## config.mk

```make
export PLATFORM = asap7
export DESIGN_NAME = clkdiv_ctrl_flat
export DESIGN_NICKNAME = d
export VERILOG_FILES = /design/src/rtl/clkdiv_if.sv /design/src/rtl/clkdiv_ctrl.sv /design/src/flat_wrapper.sv
export SDC_FILE = /design/constraint.sdc
export NUM_CORES = 1
export LEC_CHECK = 0
export BUFFER_PORTS_ARGS = -buffer_cell BUFx2_ASAP7_75t_R
export CAP_MARGIN = 20
export CORE_ASPECT_RATIO = 1.2
export CORE_MARGIN = 1.5
export CORE_UTILIZATION = 30
export CORNER = TC
export DETAILED_ROUTE_END_ITERATION = 12
export GPL_TIMING_DRIVEN = 0
export PLACE_DENSITY = 0.46
export SETUP_SLACK_MARGIN = 40.0
export SLEW_MARGIN = 0
export SYNTH_ARGS = -nofsm -noshare
export SYNTH_HDL_FRONTEND = slang
export SYNTH_SLANG_ARGS = --single-unit
```

## constraint.sdc

```tcl
# times in ps, capacitances in fF
create_clock -name clk_50mhz -period 650 [get_ports clk_50mhz]
set_input_delay 97.5 -clock clk_50mhz [delete_from_list [all_inputs] [get_ports clk_50mhz]]
set_output_delay 97.5 -clock clk_50mhz [all_outputs]
set_load 3 [all_outputs]
```

## src/rtl/clkdiv_if.sv

```systemverilog
// Control/status bundle for clkdiv_ctrl: run/config handshake from the master, divider status from the slave.
interface clkdiv_if;
  localparam int unsigned DIV_W = 8;

  logic             run;
  logic             cfg_req;
  logic [DIV_W-1:0] cfg_div;
  logic             cfg_ack;
  logic             cfg_err;
  logic             busy;
  logic             clk_en;
  logic             clk_out;
  logic [DIV_W-1:0] div_cur;

  modport master (
    output run, cfg_req, cfg_div,
    input  cfg_ack, cfg_err, busy, clk_en, clk_out, div_cur
  );

  modport slave (
    input  run, cfg_req, cfg_div,
    output cfg_ack, cfg_err, busy, clk_en, clk_out, div_cur
  );
endinterface

```

## src/rtl/clkdiv_ctrl.sv

```systemverilog
// Programmable clock divider with glitch-free ratio changes applied at period boundaries.
// Optional feature: define CLKDIV_PERIOD_CNT_EN to add the 16-bit period_cnt output.
module clkdiv_ctrl #(
  parameter int unsigned DIV_RST = 2
) (
  input  logic        clk_50mhz,
  input  logic        rst,
  clkdiv_if.slave     bus
`ifdef CLKDIV_PERIOD_CNT_EN
  ,
  output logic [15:0] period_cnt
`endif
);
  localparam int unsigned DIV_W = 8;

  typedef enum logic [1:0] {IDLE, RUN, PEND} state_t;

  state_t             state_q, state_d;
  logic [DIV_W-1:0]   cnt_q, cnt_d;
  logic [DIV_W-1:0]   div_q, div_d;
  logic [DIV_W-1:0]   pend_q, pend_d;
  logic               seen_q, seen_d;
  logic               ack_q, ack_d;
  logic               err_q, err_d;
  logic               busy_q, busy_d;
  logic               en_q, en_d;
  logic               out_q, out_d;
  logic               req_new, req_ok, wrap, active_d;

  // State and registered outputs
  always_ff @(posedge clk_50mhz) begin
    if (rst) begin
      state_q <= IDLE;
      cnt_q   <= '0;
      div_q   <= DIV_W'(DIV_RST);
      pend_q  <= DIV_W'(DIV_RST);
      seen_q  <= 1'b0;
      ack_q   <= 1'b0;
      err_q   <= 1'b0;
      busy_q  <= 1'b0;
      en_q    <= 1'b0;
      out_q   <= 1'b0;
    end else begin
      state_q <= state_d;
      cnt_q   <= cnt_d;
      div_q   <= div_d;
      pend_q  <= pend_d;
      seen_q  <= seen_d;
      ack_q   <= ack_d;
      err_q   <= err_d;
      busy_q  <= busy_d;
      en_q    <= en_d;
      out_q   <= out_d;
    end
  end

  // Next state; outputs are derived from the next cnt/div so they line up with the registered count
  always_comb begin
    state_d  = state_q;
    cnt_d    = cnt_q;
    div_d    = div_q;
    pend_d   = pend_q;
    ack_d    = 1'b0;

    // Requests arriving while a change is pending are not sampled and do not set seen
    req_new  = bus.cfg_req && !seen_q && (state_q != PEND);
    req_ok   = (bus.cfg_div >= DIV_W'(2));
    wrap     = (cnt_q == div_q - DIV_W'(1));
    seen_d   = bus.cfg_req && (seen_q || req_new);
    err_d    = req_new && !req_ok;

    case (state_q)
      IDLE: begin
        cnt_d = '0;
        if (req_new && req_ok) begin
          div_d = bus.cfg_div;
          ack_d = 1'b1;
        end
        if (bus.run) state_d = RUN;
      end
      RUN: begin
        if (!bus.run) begin
          state_d = IDLE;
          cnt_d   = '0;
          if (req_new && req_ok) begin
            div_d = bus.cfg_div;
            ack_d = 1'b1;
          end
        end else begin
          cnt_d = wrap ? '0 : cnt_q + DIV_W'(1);
          if (req_new && req_ok) begin
            pend_d  = bus.cfg_div;
            state_d = PEND;
          end
        end
      end
      PEND: begin
        if (!bus.run) begin
          div_d   = pend_q;
          ack_d   = 1'b1;
          cnt_d   = '0;
          state_d = IDLE;
        end else if (wrap) begin
          div_d   = pend_q;
          ack_d   = 1'b1;
          cnt_d   = '0;
          state_d = RUN;
        end else begin
          cnt_d = cnt_q + DIV_W'(1);
        end
      end
      default: begin
        state_d = IDLE;
        cnt_d   = '0;
      end
    endcase

    active_d = (state_d != IDLE);
    en_d     = active_d && (cnt_d == div_d - DIV_W'(1));
    out_d    = active_d && (cnt_d < div_d - (div_d >> 1));
    busy_d   = (state_d == PEND);
  end

  assign bus.cfg_ack = ack_q;
  assign bus.cfg_err = err_q;
  assign bus.busy    = busy_q;
  assign bus.clk_en  = en_q;
  assign bus.clk_out = out_q;
  assign bus.div_cur = div_q;

`ifdef CLKDIV_PERIOD_CNT_EN
  // Completed periods since the last ratio change
  always_ff @(posedge clk_50mhz) begin
    if (rst || ack_q) period_cnt <= '0;
    else if (en_q)    period_cnt <= period_cnt + 16'd1;
  end
`endif
endmodule

```

## src/flat_wrapper.sv

```systemverilog
// flat-port wrapper written by rule: the top's interface ports become plain ports
module clkdiv_ctrl_flat 
#(
  parameter int unsigned DIV_RST = 2
)
  (clk_50mhz, rst, bus_run, bus_cfg_req, bus_cfg_div, bus_cfg_ack, bus_cfg_err, bus_busy, bus_clk_en, bus_clk_out, bus_div_cur);
  clkdiv_if bus_i ();
  input  logic clk_50mhz;
  input  logic rst;
  input wire logic [$bits(bus_i.run)-1:0] bus_run;
  input wire logic [$bits(bus_i.cfg_req)-1:0] bus_cfg_req;
  input wire logic [$bits(bus_i.cfg_div)-1:0] bus_cfg_div;
  output wire logic [$bits(bus_i.cfg_ack)-1:0] bus_cfg_ack;
  output wire logic [$bits(bus_i.cfg_err)-1:0] bus_cfg_err;
  output wire logic [$bits(bus_i.busy)-1:0] bus_busy;
  output wire logic [$bits(bus_i.clk_en)-1:0] bus_clk_en;
  output wire logic [$bits(bus_i.clk_out)-1:0] bus_clk_out;
  output wire logic [$bits(bus_i.div_cur)-1:0] bus_div_cur;
  assign bus_i.run = bus_run;
  assign bus_i.cfg_req = bus_cfg_req;
  assign bus_i.cfg_div = bus_cfg_div;
  assign bus_cfg_ack = bus_i.cfg_ack;
  assign bus_cfg_err = bus_i.cfg_err;
  assign bus_busy = bus_i.busy;
  assign bus_clk_en = bus_i.clk_en;
  assign bus_clk_out = bus_i.clk_out;
  assign bus_div_cur = bus_i.div_cur;
  clkdiv_ctrl #(.DIV_RST(DIV_RST)) u_core (.clk_50mhz(clk_50mhz), .rst(rst), .bus(bus_i));
endmodule
```

Word-level counts from Yosys, hierarchy flattened
Index checks and enable logic that the tools add are counted.
- add/subtract/negate cells: 4
- order comparisons: 2
- eq/ne operators: 6
- mux-type cells: 19
- reductions and logical operators: 14
- operators with widths (cell ; number):
    8-bit two-way mux ; 7
    8-bit one-hot mux with 3 select lines ; 1
    8-bit == test ; 2
    8-bit by 1-bit subtractor with 8-bit output (second input constant) ; 2
    2-bit two-way mux ; 5
    8-bit by 1-bit adder with 8-bit output (second input constant) ; 1
    8-bit by 2-bit greater-or-equal comparator with 1-bit output (second input constant) ; 1
    8-bit less-than comparator ; 1
    8-bit by 7-bit subtractor with 8-bit output ; 1
    1-bit logical AND ; 7
    2-bit one-hot mux with 3 select lines ; 1
    2-bit == test (second input constant) ; 2
    1-bit two-way mux ; 4
    1-bit one-hot mux with 3 select lines ; 1
    3-bit AND reduction ; 1
    2-bit by 1-bit == test with 1-bit output (second input constant) ; 1
    1-bit zero test ; 2
    2-bit zero test ; 1
    2-bit inequality test (second input constant) ; 1
    2-bit nonzero test ; 1
    2-bit OR reduction ; 1
    1-bit logical OR ; 1
- register bits: 32
- input port bits: 12
- output and inout port bits: 13
- logic and storage cells: 55

Longest topological paths before layout
Gate-level depths: netlist of run 1.
- depth in word-level cells: 10
- mapped depth: 13
- depth with buffers taken out: 11

Worst setup path after synthesis of run 1
Ideal clock, no wire load.
- kind: reg-to-reg
- from: register u_core.div_q[1] (netlist: u_core.bus.div_cur[1])
- to: register u_core.out_q (netlist: u_core.bus.clk_out)
- library setup time: 20.1 ps
- data arrival time: 482.8 ps
- required time: 629.9 ps
- slack: 147.1 ps
- cell stages (with the launch flop): 12
- buffers on the path: 0
- clock period less this slack: 502.9 ps
- path through: DFFHQNx1 > AND5x2 > AOI211x1 > OR4x2 > NAND3x2 > AOI211x1 > AO221x1 > OR4x2 > XOR2x2 > OR2x2 > MAJx2 > OA211x2
- word-level cells in the longest chain between the ends: 8
- elaborated cells on any way between the ends: 17
- those cells by class: add/sub (2); order compare (1); eq/ne (1); mux (11); reduce/logical (2)
- ends and longest elaborated chain (element ; RTL line ; source):
    from (decl) ; clkdiv_ctrl.sv:20 ; logic [DIV_W-1:0] div_q, div_d;
    from (signal assigned) ; clkdiv_ctrl.sv:35 ; div_q <= DIV_W'(DIV_RST);
    from (signal assigned) ; clkdiv_ctrl.sv:46 ; div_q <= div_d;
    8-bit by 1-bit subtractor with 8-bit output ; clkdiv_ctrl.sv:68 ; wrap = (cnt_q == div_q - DIV_W'(1));
    8-bit == test ; clkdiv_ctrl.sv:68 ;
    8-bit two-way mux ; clkdiv_ctrl.sv:103 ; end else if (wrap) begin
    8-bit two-way mux ; clkdiv_ctrl.sv:98 ; if (!bus.run) begin
    8-bit one-hot mux with 3 select lines ; clkdiv_ctrl.sv:72 ; case (state_q)
    8-bit by 7-bit subtractor with 8-bit output ; clkdiv_ctrl.sv:120 ; out_d = active_d && (cnt_d < div_d - (div_d >> 1));
    8-bit less-than comparator ; clkdiv_ctrl.sv:120 ;
    1-bit logical AND * ; clkdiv_ctrl.sv:120 ;
    to (signal assigned) ; clkdiv_ctrl.sv:53 ; out_q <= out_d;
    to (decl) ; clkdiv_ctrl.sv:27 ; logic out_q, out_d;
Every way passes the cells marked *; elsewhere a longest branch is shown, timed or not.
A chain may end at the register's enable or synchronous reset.

Worst setup path after layout of run 1
Ends and elaborated chain as after synthesis.

==> reports/results.tsv, run 1 <==
stage	metric	value	unit
placement	place_area	41.5	µm²
clocking	clock_sinks	31	
layout	syn_to_final_growth	14.6	%
pwr	p_int	0.117	mW
die	num_rows	44	
placement	gp_congestion	0.516	
pwr	swShare	31.9	%
die	dieArea	200	µm²
detailed_routing	routed_wirelength	867	µm
worst_setup_path	cp_data_required_time	702	ps
global_routing	grt_pass1_vias	2561	
sta	rsz0062_at_grt	no	
detailed_routing	ant_nets	0	
die	core	120	µm²
worst_setup_path	path_delay_family	simple AND/OR/NAND/NOR gates	
sta	max_freq	1830	MHz
global_routing	grt_pass1_wl	1340	µm
pwr	power	0.172	mW
pwr	pwr-share-comb	32.9	%
sta	final_max_slew_viol_count	0	
worst_setup_path	r2r_setup_slack	104	ps
sta	hold_viol_final	0	
pwr	p_per_area	4030	nW/µm²
die	io_pins	25	
global_routing	gr-usage-all-layers	5.32	%
yosys	syn_inst	301	
detailed_routing	avgViaCountPerCell	6.48	
sta	finClkSkew	4.43	ps
pwr	power.switching	0.0548	mW
clocking	cts_made_buffers	5	
detailed_routing	num_vias	2727	
clocking	post-cts-setup-buffer-count	0	
sta	worst_pin_slew	113	ps
clocking	h-tree-depth	2	
yosys	ys_types	41	
detailed_routing	first_pass_iters	2	
sta	setup_violations	0	
layout	nets	344	
sta	fin_crit	546	ps
detailed_routing	drc	0	
outcome	status	finished clean	
worst_setup_path	path_buf_inv	0	
worst_setup_path	arrival	599	ps
die	die_y	15.2	µm
clocking	cts-root-buf	BUFx4	
sta	finalCritPeriodShare	84.1	%
layout	antenna_cells	0	
layout	fin_util	35.5	%
yosys	syn_area	37.2	µm²
layout	drive_above_1_share	42.3	%
worst_setup_path	cp_cell_sequence	AND5x2 -> AOI211x1 -> OR4x2 -> NAND3x2 -> AOI211x1 -> AO221x1 -> OR4x2 -> XOR2x2 -> OR2x2 -> MAJx2 -> OA211x2	
yosys	yosys_warnings	1	
worst_setup_path	start_kind	flip-flop	
yosys	syn_avg_cell_area	0.123	µm²
worst_setup_path	critPathMaxStageDelay	80	ps
worst_setup_path	cp_max_fo	7	
pwr	p_seq_share	35.8	%
detailed_routing	drt_iter0_markers	47	
global_routing	gr-total-overflow	0	
pwr	p_leak	36.0	nW
worst_setup_path	crit_type	reg2reg	
pwr	peakVddDrop	0.00108	V
clocking	cts_hold_buf	0	
die	die_w	13.2	µm
clocking	cts_tree	built	
yosys	yosysSeqAreaShare	24.3	%
pwr	clockPowerShare	31.3	%
die	start_util	31.0	%
flow_run	drv_cap	0	
layout	layout_common_cells	INVx1, BUFx2, DFFHQNx1	
clocking	cts_resized	0	
global_routing	grt_max_degree	12	
yosys	synth_fp_nets	313	
clocking	clkTransAtPathRegs	22	ps
worst_setup_path	critPathSlowestCell	DFFHQNx1	
layout	final_cell_area	42.6	µm²
placement	place_hpwl	710	µm
worst_setup_path	crit_path_end_kind	flip-flop	
sta	fin_setup_tns	0	ps
min_path	hold_class	reg2reg	
sta	timing.slew.headroom	64.8	%
detailed_routing	routedWlPerCell	2.06	µm
placement	io_buffers	24	
clocking	cts.path.max_buffers	2	
clocking	clock_latency	57	ps
yosys	ys_ff_latch	31	
## cells in the mapped netlist (all sizes together)
master	number	area [µm²]
AND2	18	1.57
AND3	14	1.22
AND4	5	0.554
AND5	7	0.991
AO21	20	1.75
AO211	1	0.233
AO22	4	0.525
AO221	2	0.292
AO31	1	0.233
AO32	3	0.350
AO33	2	0.292
AOI21	4	0.467
AOI211	4	0.700
AOI22	1	0.146
AOI221	3	0.612
BUF	9	0.729
DFFHQN	31	9.04
INV	34	1.52
MAJ	3	0.394
NAND2	22	1.92
NAND3	2	0.452
NOR2	22	1.92
OA21	7	0.714
OA211	13	1.52
OA22	1	0.146
OA221	1	0.233
OAI21	3	0.350
OAI22	1	0.146
OR2	10	0.904
OR3	14	1.22
OR4	4	0.437
OR5	1	0.117
XNOR2	20	3.21
XOR2	14	2.25
## state kept, by name, indices dropped and copies added (netlist names)
name / count
u_core.bus.div_cur: 8
u_core.cnt_q: 8
u_core.pend_q: 8
u_core.state_q: 2
u_core.bus.cfg_ack: 1
u_core.bus.cfg_err: 1
u_core.bus.clk_en: 1
u_core.bus.clk_out: 1
u_core.seen_q: 1
## per-layer routing
metal / wire (µm) / GRT usage (%)
M2: 338 / 10.3
M6: 0 / 0
M5: 14 / 1.28
M7: 0 / 0
M4: 40 / 1.63
M3: 473 / 12.2
## metrics by stage
| stage | worst slack (ps) | hold slack, ps | instances |
|---|---|---|---|
| floorplan | 147 | 69.7 | 301 |
| detailed placement | 93.4 | 71.3 | 413 |
| global placement | 91.0 | 71.6 | 413 |
| global route | 87.9 | 70.3 | 421 |
| finish | 104 | 71.5 | 421 |
| CTS | 103 | 71.8 | 421 |
## power by group through the flow
stage               Combinational [mW]  Clock [mW]  Sequential (mW)
finish                          0.0565      0.0537           0.0615
global route                    0.0593      0.0566           0.0617
CTS                             0.0569      0.0545           0.0615
detailed placement              0.0568           0           0.0639
global placement                0.0567           0           0.0639
floorplan                       0.0475           0           0.0635
## worst paths after layout
path                                             from                 end  cells past startpoint
worst max-delay path            u_core.bus.div_cur[1]  u_core.bus.clk_out                     11
worst max register to register  u_core.bus.div_cur[1]  u_core.bus.clk_out                     11
worst min register to register       u_core.pend_q[1]    u_core.pend_q[1]                      2
worst min-delay path                 u_core.pend_q[1]    u_core.pend_q[1]                      2
## cell families (layout without fill, tap and decap cells)
family	Yosys count	count (layout)	share of synthesized area [%]
flip-flops	31	31	24.3
buffers and inverters	43	75	6.04
XOR/XNOR	34	34	14.7
adder cells (fa/ha/maj)	3	3	1.06
AO/OA/AOI/OAI	71	71	23.4
AND/OR/NAND/NOR	119	119	30.5
## worst reg2reg max path, stage by stage, from the launching register on
cell and delay (ps):
DFFHQNx1 80, AND5x2 55, AOI211x1 24, OR4x2 63, NAND3x2 33, AOI211x1 62, AO221x1 55, OR4x2 55
XOR2x2 30, OR2x2 23, MAJx2 26, OA211x2 36
## layout make-up
class | count | area (µm²)
tap | 88 | 2.57
buffer | 9 | 0.729
clock inverter | 2 | 0.146
timing repair buffer | 24 | 1.75
multi-input combinational | 227 | 25.9
clock buffer | 6 | 0.948
fill | 612 | 77.4
sequential | 31 | 9.04
inverter | 34 | 1.52
Power figures use the tool's default switching activity.
==> run 2: changes to the inputs <==
--- a/config.mk
+++ b/config.mk
@@ -13,7 +13,7 @@
 export CORNER = TC
 export DETAILED_ROUTE_END_ITERATION = 12
 export GPL_TIMING_DRIVEN = 0
-export PLACE_DENSITY = 0.46
+export PLACE_DENSITY = 0.48
 export SETUP_SLACK_MARGIN = 40.0
 export SLEW_MARGIN = 0
 export SYNTH_ARGS = -nofsm -noshare
==> constraint.sdc (replaced) <==
# times in ps, capacitances in fF
create_clock -name clk_50mhz -period 490 [get_ports clk_50mhz]
set_input_delay 73.5 -clock clk_50mhz [delete_from_list [all_inputs] [get_ports clk_50mhz]]
set_output_delay 73.5 -clock clk_50mhz [all_outputs]
set_load 3 [all_outputs]
==> reports/results.tsv, run 2 (same netlist as run 1, synthesis figures left out) <==
stage	metric	value	unit
outcome	status	complete, but fails checks	
outcome	violations	negative setup slack	
worst_setup_path	crit_path_frequent_cell	AND4x2	
global_routing	gr-usage-all-layers	5.42	%
detailed_routing	routedWlPerCell	2.00	µm
pwr	p_per_area	5080	nW/µm²
worst_setup_path	cp_max_fo	6	
sta	final_max_slew_viol_count	0	
layout	n_fill_cell	639	
worst_setup_path	start_kind	flip-flop	
sta	finalCritPeriodShare	101	%
detailed_routing	wl_m2	338	µm
die	num_rows	44	
clocking	cts.path.max_buffers	2	
layout	final_cell_area	44.4	µm²
sta	hold_viol_final	0	
clocking	cts_hold_buf	0	
pwr	p_seq_share	35.8	%
placement	place_area	41.5	µm²
die	core	120	µm²
layout	nets	364	
detailed_routing	drc	0	
clocking	clock_sinks	31	
detailed_routing	m3WireLength	476	µm
layout	multi_input_area	26.0	µm²
layout	drive_above_1_share	47.0	%
die	io_pins	25	
placement	io_buffers	24	
placement	pre_cts_ws	-48.3	ps
worst_setup_path	cp_cell_sequence	AND5x2 -> XNOR2x2 -> AND4x2 -> AND4x2 -> NOR2x2 -> AO221x2 -> OR5x1 -> XOR2x2 -> AND3x1 -> AO21x1 -> AND5x1	
clocking	cts_tree	built	
worst_setup_path	critPathSlowestCell	DFFHQNx1	
worst_setup_path	cp_data_required_time	533	ps
detailed_routing	ant_nets	0	
sta	worst_pin_slew	88.9	ps
clocking	clock_latency	57	ps
sta	rsz0062_at_grt	yes	
pwr	p_leak	39.1	nW
die	start_util	31.0	%
pwr	peakVddDrop	0.00112	V
global_routing	grt_pass1_vias	2673	
pwr	clockPowerShare	26.8	%
worst_setup_path	arrival	537	ps
sta	finalWorstSetupSlack	-3.79	ps
global_routing	grt_pass1_wl	1380	µm
die	die_w	13.2	µm
layout	seq_area	9.05	µm²
worst_setup_path	crit_path_end_kind	flip-flop	
detailed_routing	num_vias	2804	
detailed_routing	avgViaCountPerCell	6.36	
global_routing	gr-total-overflow	0	
min_path	hold_class	in2reg	
detailed_routing	first_pass_iters	4	
detailed_routing	m4_length	42	µm
clocking	clkTransAtPathRegs	24	ps
global_routing	grt_max_degree	11	
layout	final_common_cell	INVx1	
die	die_y	15.2	µm
pwr	swShare	32.3	%
layout	syn_to_final_growth	19.5	%
detailed_routing	routed_wirelength	881	µm
sta	fin_setup_tns	-4.70	ps
clocking	h-tree-depth	2	
pwr	pwr-share-comb	37.4	%
placement	place_hpwl	698	µm
placement	gp_congestion	0.516	
worst_setup_path	critPathMaxStageDelay	67	ps
sta	setup_violations	2	
sta	timing.slew.headroom	72.2	%
layout	antenna_cells	0	
sta	finClkSkew	4.35	ps
pwr	power	0.226	mW
flow_run	drv_cap	0	
layout	layout_common_cells	INVx1, BUFx2, DFFHQNx1	
die	dieArea	200	µm²
clocking	cts-root-buf	BUFx4	
pwr	power.switching	0.0729	mW
sta	max_freq	2030	MHz
worst_setup_path	crit_type	reg2reg	
pwr	p_int	0.153	mW
clocking	cts_made_buffers	5	
detailed_routing	drt_iter0_markers	75	
sta	fin_crit	494	ps
==> run 2: changes by cell type in the layout (fill, tap and decap cells not counted), sizes merged <==
cell	change
INV	-1
BUF	+21
==> run 2: power groups by stage <==
stage               combinational [mW]  clock [mW]  sequential [mW]
floorplan                       0.0632           0           0.0843
global placement                0.0753           0           0.0847
detailed placement              0.0753           0           0.0847
CTS                             0.0820      0.0620           0.0808
global route                    0.0886      0.0638           0.0810
finish                          0.0846      0.0605           0.0809
==> run 2: per-stage QoR <==
stage | std cells | hold slack, ps | util, %
after floorplan | 301 | 69.7 | -
after global placement | 413 | 71.4 | 34.6
after detailed placement | 413 | 72.4 | 34.6
after CTS | 437 | 48.9 | 36.6
after global routing | 441 | 47.8 | 37.0
final | 441 | 49.7 | 37.0
==> run 2: worst paths after layout <==
path                                     endpoint  cells past startpoint  slack (ps)                  start
worst max-delay path            u_core.bus.clk_en                     11          -4  u_core.bus.div_cur[2]
worst min-delay path             u_core.pend_q[6]                      2          50         bus_cfg_div[6]
worst max register to register  u_core.bus.clk_en                     11          -4  u_core.bus.div_cur[2]
worst min register to register   u_core.pend_q[1]                      2          72       u_core.pend_q[1]
==> run 2: worst max-delay path, delay by kind of cell (launching register included) <==
kind                      cells  cell delay (ps)
xor gates and xnor gates      2               66
AOI/OAI and AO/OA             2               59
and+or+nand+nor               7              287
DFF                           1               67
==> run 2: layout make-up <==
type                            count  share of cell area (%)
Buffer                              9                    1.67
Clock buffer                        7                    1.87
Clock inverter                      1                   0.164
Inverter                           34                    3.41
Multi-Input combinational cell    227                    58.6
Sequential cell                    31                    20.4
Tap cell                           88                    5.78
Timing Repair Buffer               44                    8.14
==> run 2: repair_timing <==
item | in CTS | in global routing
gates resized for setup | 3 | 2
setup buffers | 16 | 4
endpoints found under the setup margin | 2 | 2
pin swaps | 10 | 2
==> run 2: metal layers <==
| metal | GRT usage (%) | vias up | share of wire [%] |
|---|---|---|---|
| M6 | 0 | 0 | 0 |
| M1 | - | 1156 | - |
| M5 | 1.61 | 0 | 2.6 |
| M3 | 12.3 | 86 | 54 |
| M4 | 1.65 | 15 | 4.8 |
| M2 | 10.5 | 1547 | 38 |
| M7 | 0 | - | 0 |
==> run 3: changes to the inputs <==
==> constraint.sdc (replaced) <==
# times in ps, capacitances in fF
create_clock -name clk_50mhz -period 490 [get_ports clk_50mhz]
set_input_delay 24.5 -clock clk_50mhz [delete_from_list [all_inputs] [get_ports clk_50mhz]]
set_output_delay 24.5 -clock clk_50mhz [all_outputs]
set_load 3 [all_outputs]
==> reports/results.tsv, run 3 (same netlist as run 1, synthesis figures left out) <==
stage	metric	value	unit
placement	placed_cells	413	
worst_setup_path	crit_path_end_kind	flip-flop	
outcome	violations	negative setup slack	
clocking	cts.path.max_buffers	2	
min_path	hold_class	in2reg	
sta	timing.slew.headroom	71.9	%
sta	finalWorstSetupSlack	-4.46	ps
clocking	cts_made_buffers	5	
worst_setup_path	crit_path_frequent_cell	AND4x2	
sta	finalCritPeriodShare	101	%
placement	place_hpwl	698	µm
global_routing	grt_max_degree	11	
placement	pre_cts_ws	-48.3	ps
global_routing	grtUsagem3	12.3	%
sta	fin_crit	494	ps
clocking	cts_tree	built	
die	die_w	13.2	µm
sta	finClkSkew	4.24	ps
layout	drive_above_1_share	47.9	%
clocking	clock_latency	57	ps
clocking	clkTransAtPathRegs	22	ps
detailed_routing	routedWlPerCell	1.98	µm
sta	hold_viol_final	0	
global_routing	grt_pass1_wl	1380	µm
global_routing	use_m2	10.5	%
layout	final_common_cell	BUFx2	
worst_setup_path	arrival	538	ps
global_routing	gr-total-overflow	0	
pwr	p_leak	39.6	nW
detailed_routing	avgViaCountPerCell	6.46	
clocking	clock_sinks	31	
layout	instances_no_fill	447	
sta	max_freq	2020	MHz
clocking	cts-root-buf	BUFx4	
worst_setup_path	path_delay_family	simple AND/OR/NAND/NOR gates	
placement	gp_congestion	0.516	
worst_setup_path	path_buf_inv	0	
worst_setup_path	start_kind	flip-flop	
detailed_routing	first_pass_iters	2	
clocking	h-tree-depth	2	
layout	fin_util	37.4	%
sta	final_max_slew_viol_count	0	
worst_setup_path	cp_data_required_time	533	ps
global_routing	busiest_layer	M3	
layout	seq_area	9.05	µm²
worst_setup_path	critPathMaxStageDelay	67	ps
layout	multi_input_area	26.0	µm²
layout	syn_to_final_growth	20.7	%
layout	layout_common_cells	BUFx2, INVx1, DFFHQNx1	
global_routing	gr-usage-all-layers	5.42	%
die	start_util	31.0	%
die	dieArea	200	µm²
sta	setup_violations	2	
detailed_routing	ant_nets	0	
worst_setup_path	critPathSlowestCell	DFFHQNx1	
detailed_routing	routed_wirelength	886	µm
worst_setup_path	cp_cell_sequence	AND5x2 -> XNOR2x2 -> AND4x2 -> AND4x2 -> NOR2x2 -> AO221x2 -> OR5x1 -> XOR2x2 -> AND3x1 -> AO21x1 -> AND5x1	
die	core	120	µm²
worst_setup_path	cp_max_fo	6	
global_routing	use_m4	1.65	%
pwr	peakVddDrop	0.00111	V
layout	n_fill_cell	640	
layout	antenna_cells	0	
flow_run	drv_cap	0	
worst_setup_path	crit_type	reg2reg	
detailed_routing	drc	0	
die	io_pins	25	
die	die_y	15.2	µm
placement	io_buffers	24	
die	num_rows	44	
layout	nets	370	
global_routing	grt_pass1_vias	2680	
worst_setup_path	r2r_setup_slack	-4	ps
pwr	p_per_area	5050	nW/µm²
detailed_routing	drt_iter0_markers	67	
detailed_routing	num_vias	2887	
sta	worst_pin_slew	89.9	ps
sta	rsz0062_at_grt	yes	
outcome	status	complete, but fails checks	
[run 3: changes by cell type in the layout (fill, tap and decap cells not counted), sizes merged]
cell,delta
BUF,+6
[run 3: final cells by class]
class / instances / area share [%]
multi-input combinational: 227 / 58.0
buffer: 9 / 1.66
inverter: 34 / 3.38
clock inverter: 1 / 0.162
sequential: 31 / 20.2
tap: 88 / 5.72
timing repair buffer: 50 / 9.03
clock buffer: 7 / 1.85
[run 3: stage by stage]
stage | setup TNS, ps | area, µm² | hold slack (ps) | power, mW
final | -5.64 | 44.9 | 1.89 | 0.227
after global routing | -27.8 | 44.9 | 0.463 | 0.234
after CTS | -11.9 | 44.0 | 0.0222 | 0.225
after detailed placement | -92.0 | 41.5 | 62.6 | 0.160
after global placement | -89.9 | 41.5 | 62.4 | 0.160
after floorplan | -7.34 | 37.2 | 43.9 | 0.147
[run 3: per-layer routing]
| metal | vias to the layer above | routed length [µm] |
|---|---|---|
| M7 | - | 0 |
| M6 | 0 | 0 |
| M5 | 0 | 23 |
| M4 | 15 | 41 |
| M3 | 87 | 481 |
| M2 | 1617 | 340 |
| M1 | 1168 | - |
[run 3: worst paths after layout]
kind,cells after the start,endpoint,startpoint
setup / recovery,11,u_core.bus.clk_en,u_core.bus.div_cur[2]
hold / removal,2,u_core.pend_q[2],bus_cfg_div[2]
setup reg to reg,11,u_core.bus.clk_en,u_core.bus.div_cur[2]
hold reg to reg,2,u_core.pend_q[1],u_core.pend_q[1]
[run 3: power by group]
group / internal, mW / switching (mW) / total [mW]
logic: 0.0436 / 0.0417 / 0.0854
clock network: 0.0315 / 0.0290 / 0.0605
registers: 0.0785 / 0.00239 / 0.0809
total: 0.154 / 0.0731 / 0.227
[run 3: repair_timing]
item                                   in CTS  in global routing
setup buffers                              16                  4
setup endpoints to repair                   2                  2
endpoints found under the hold margin       1                  5
hold buffers                                1                  5
pin swaps                                  10                  2
resized for setup                           3                  2
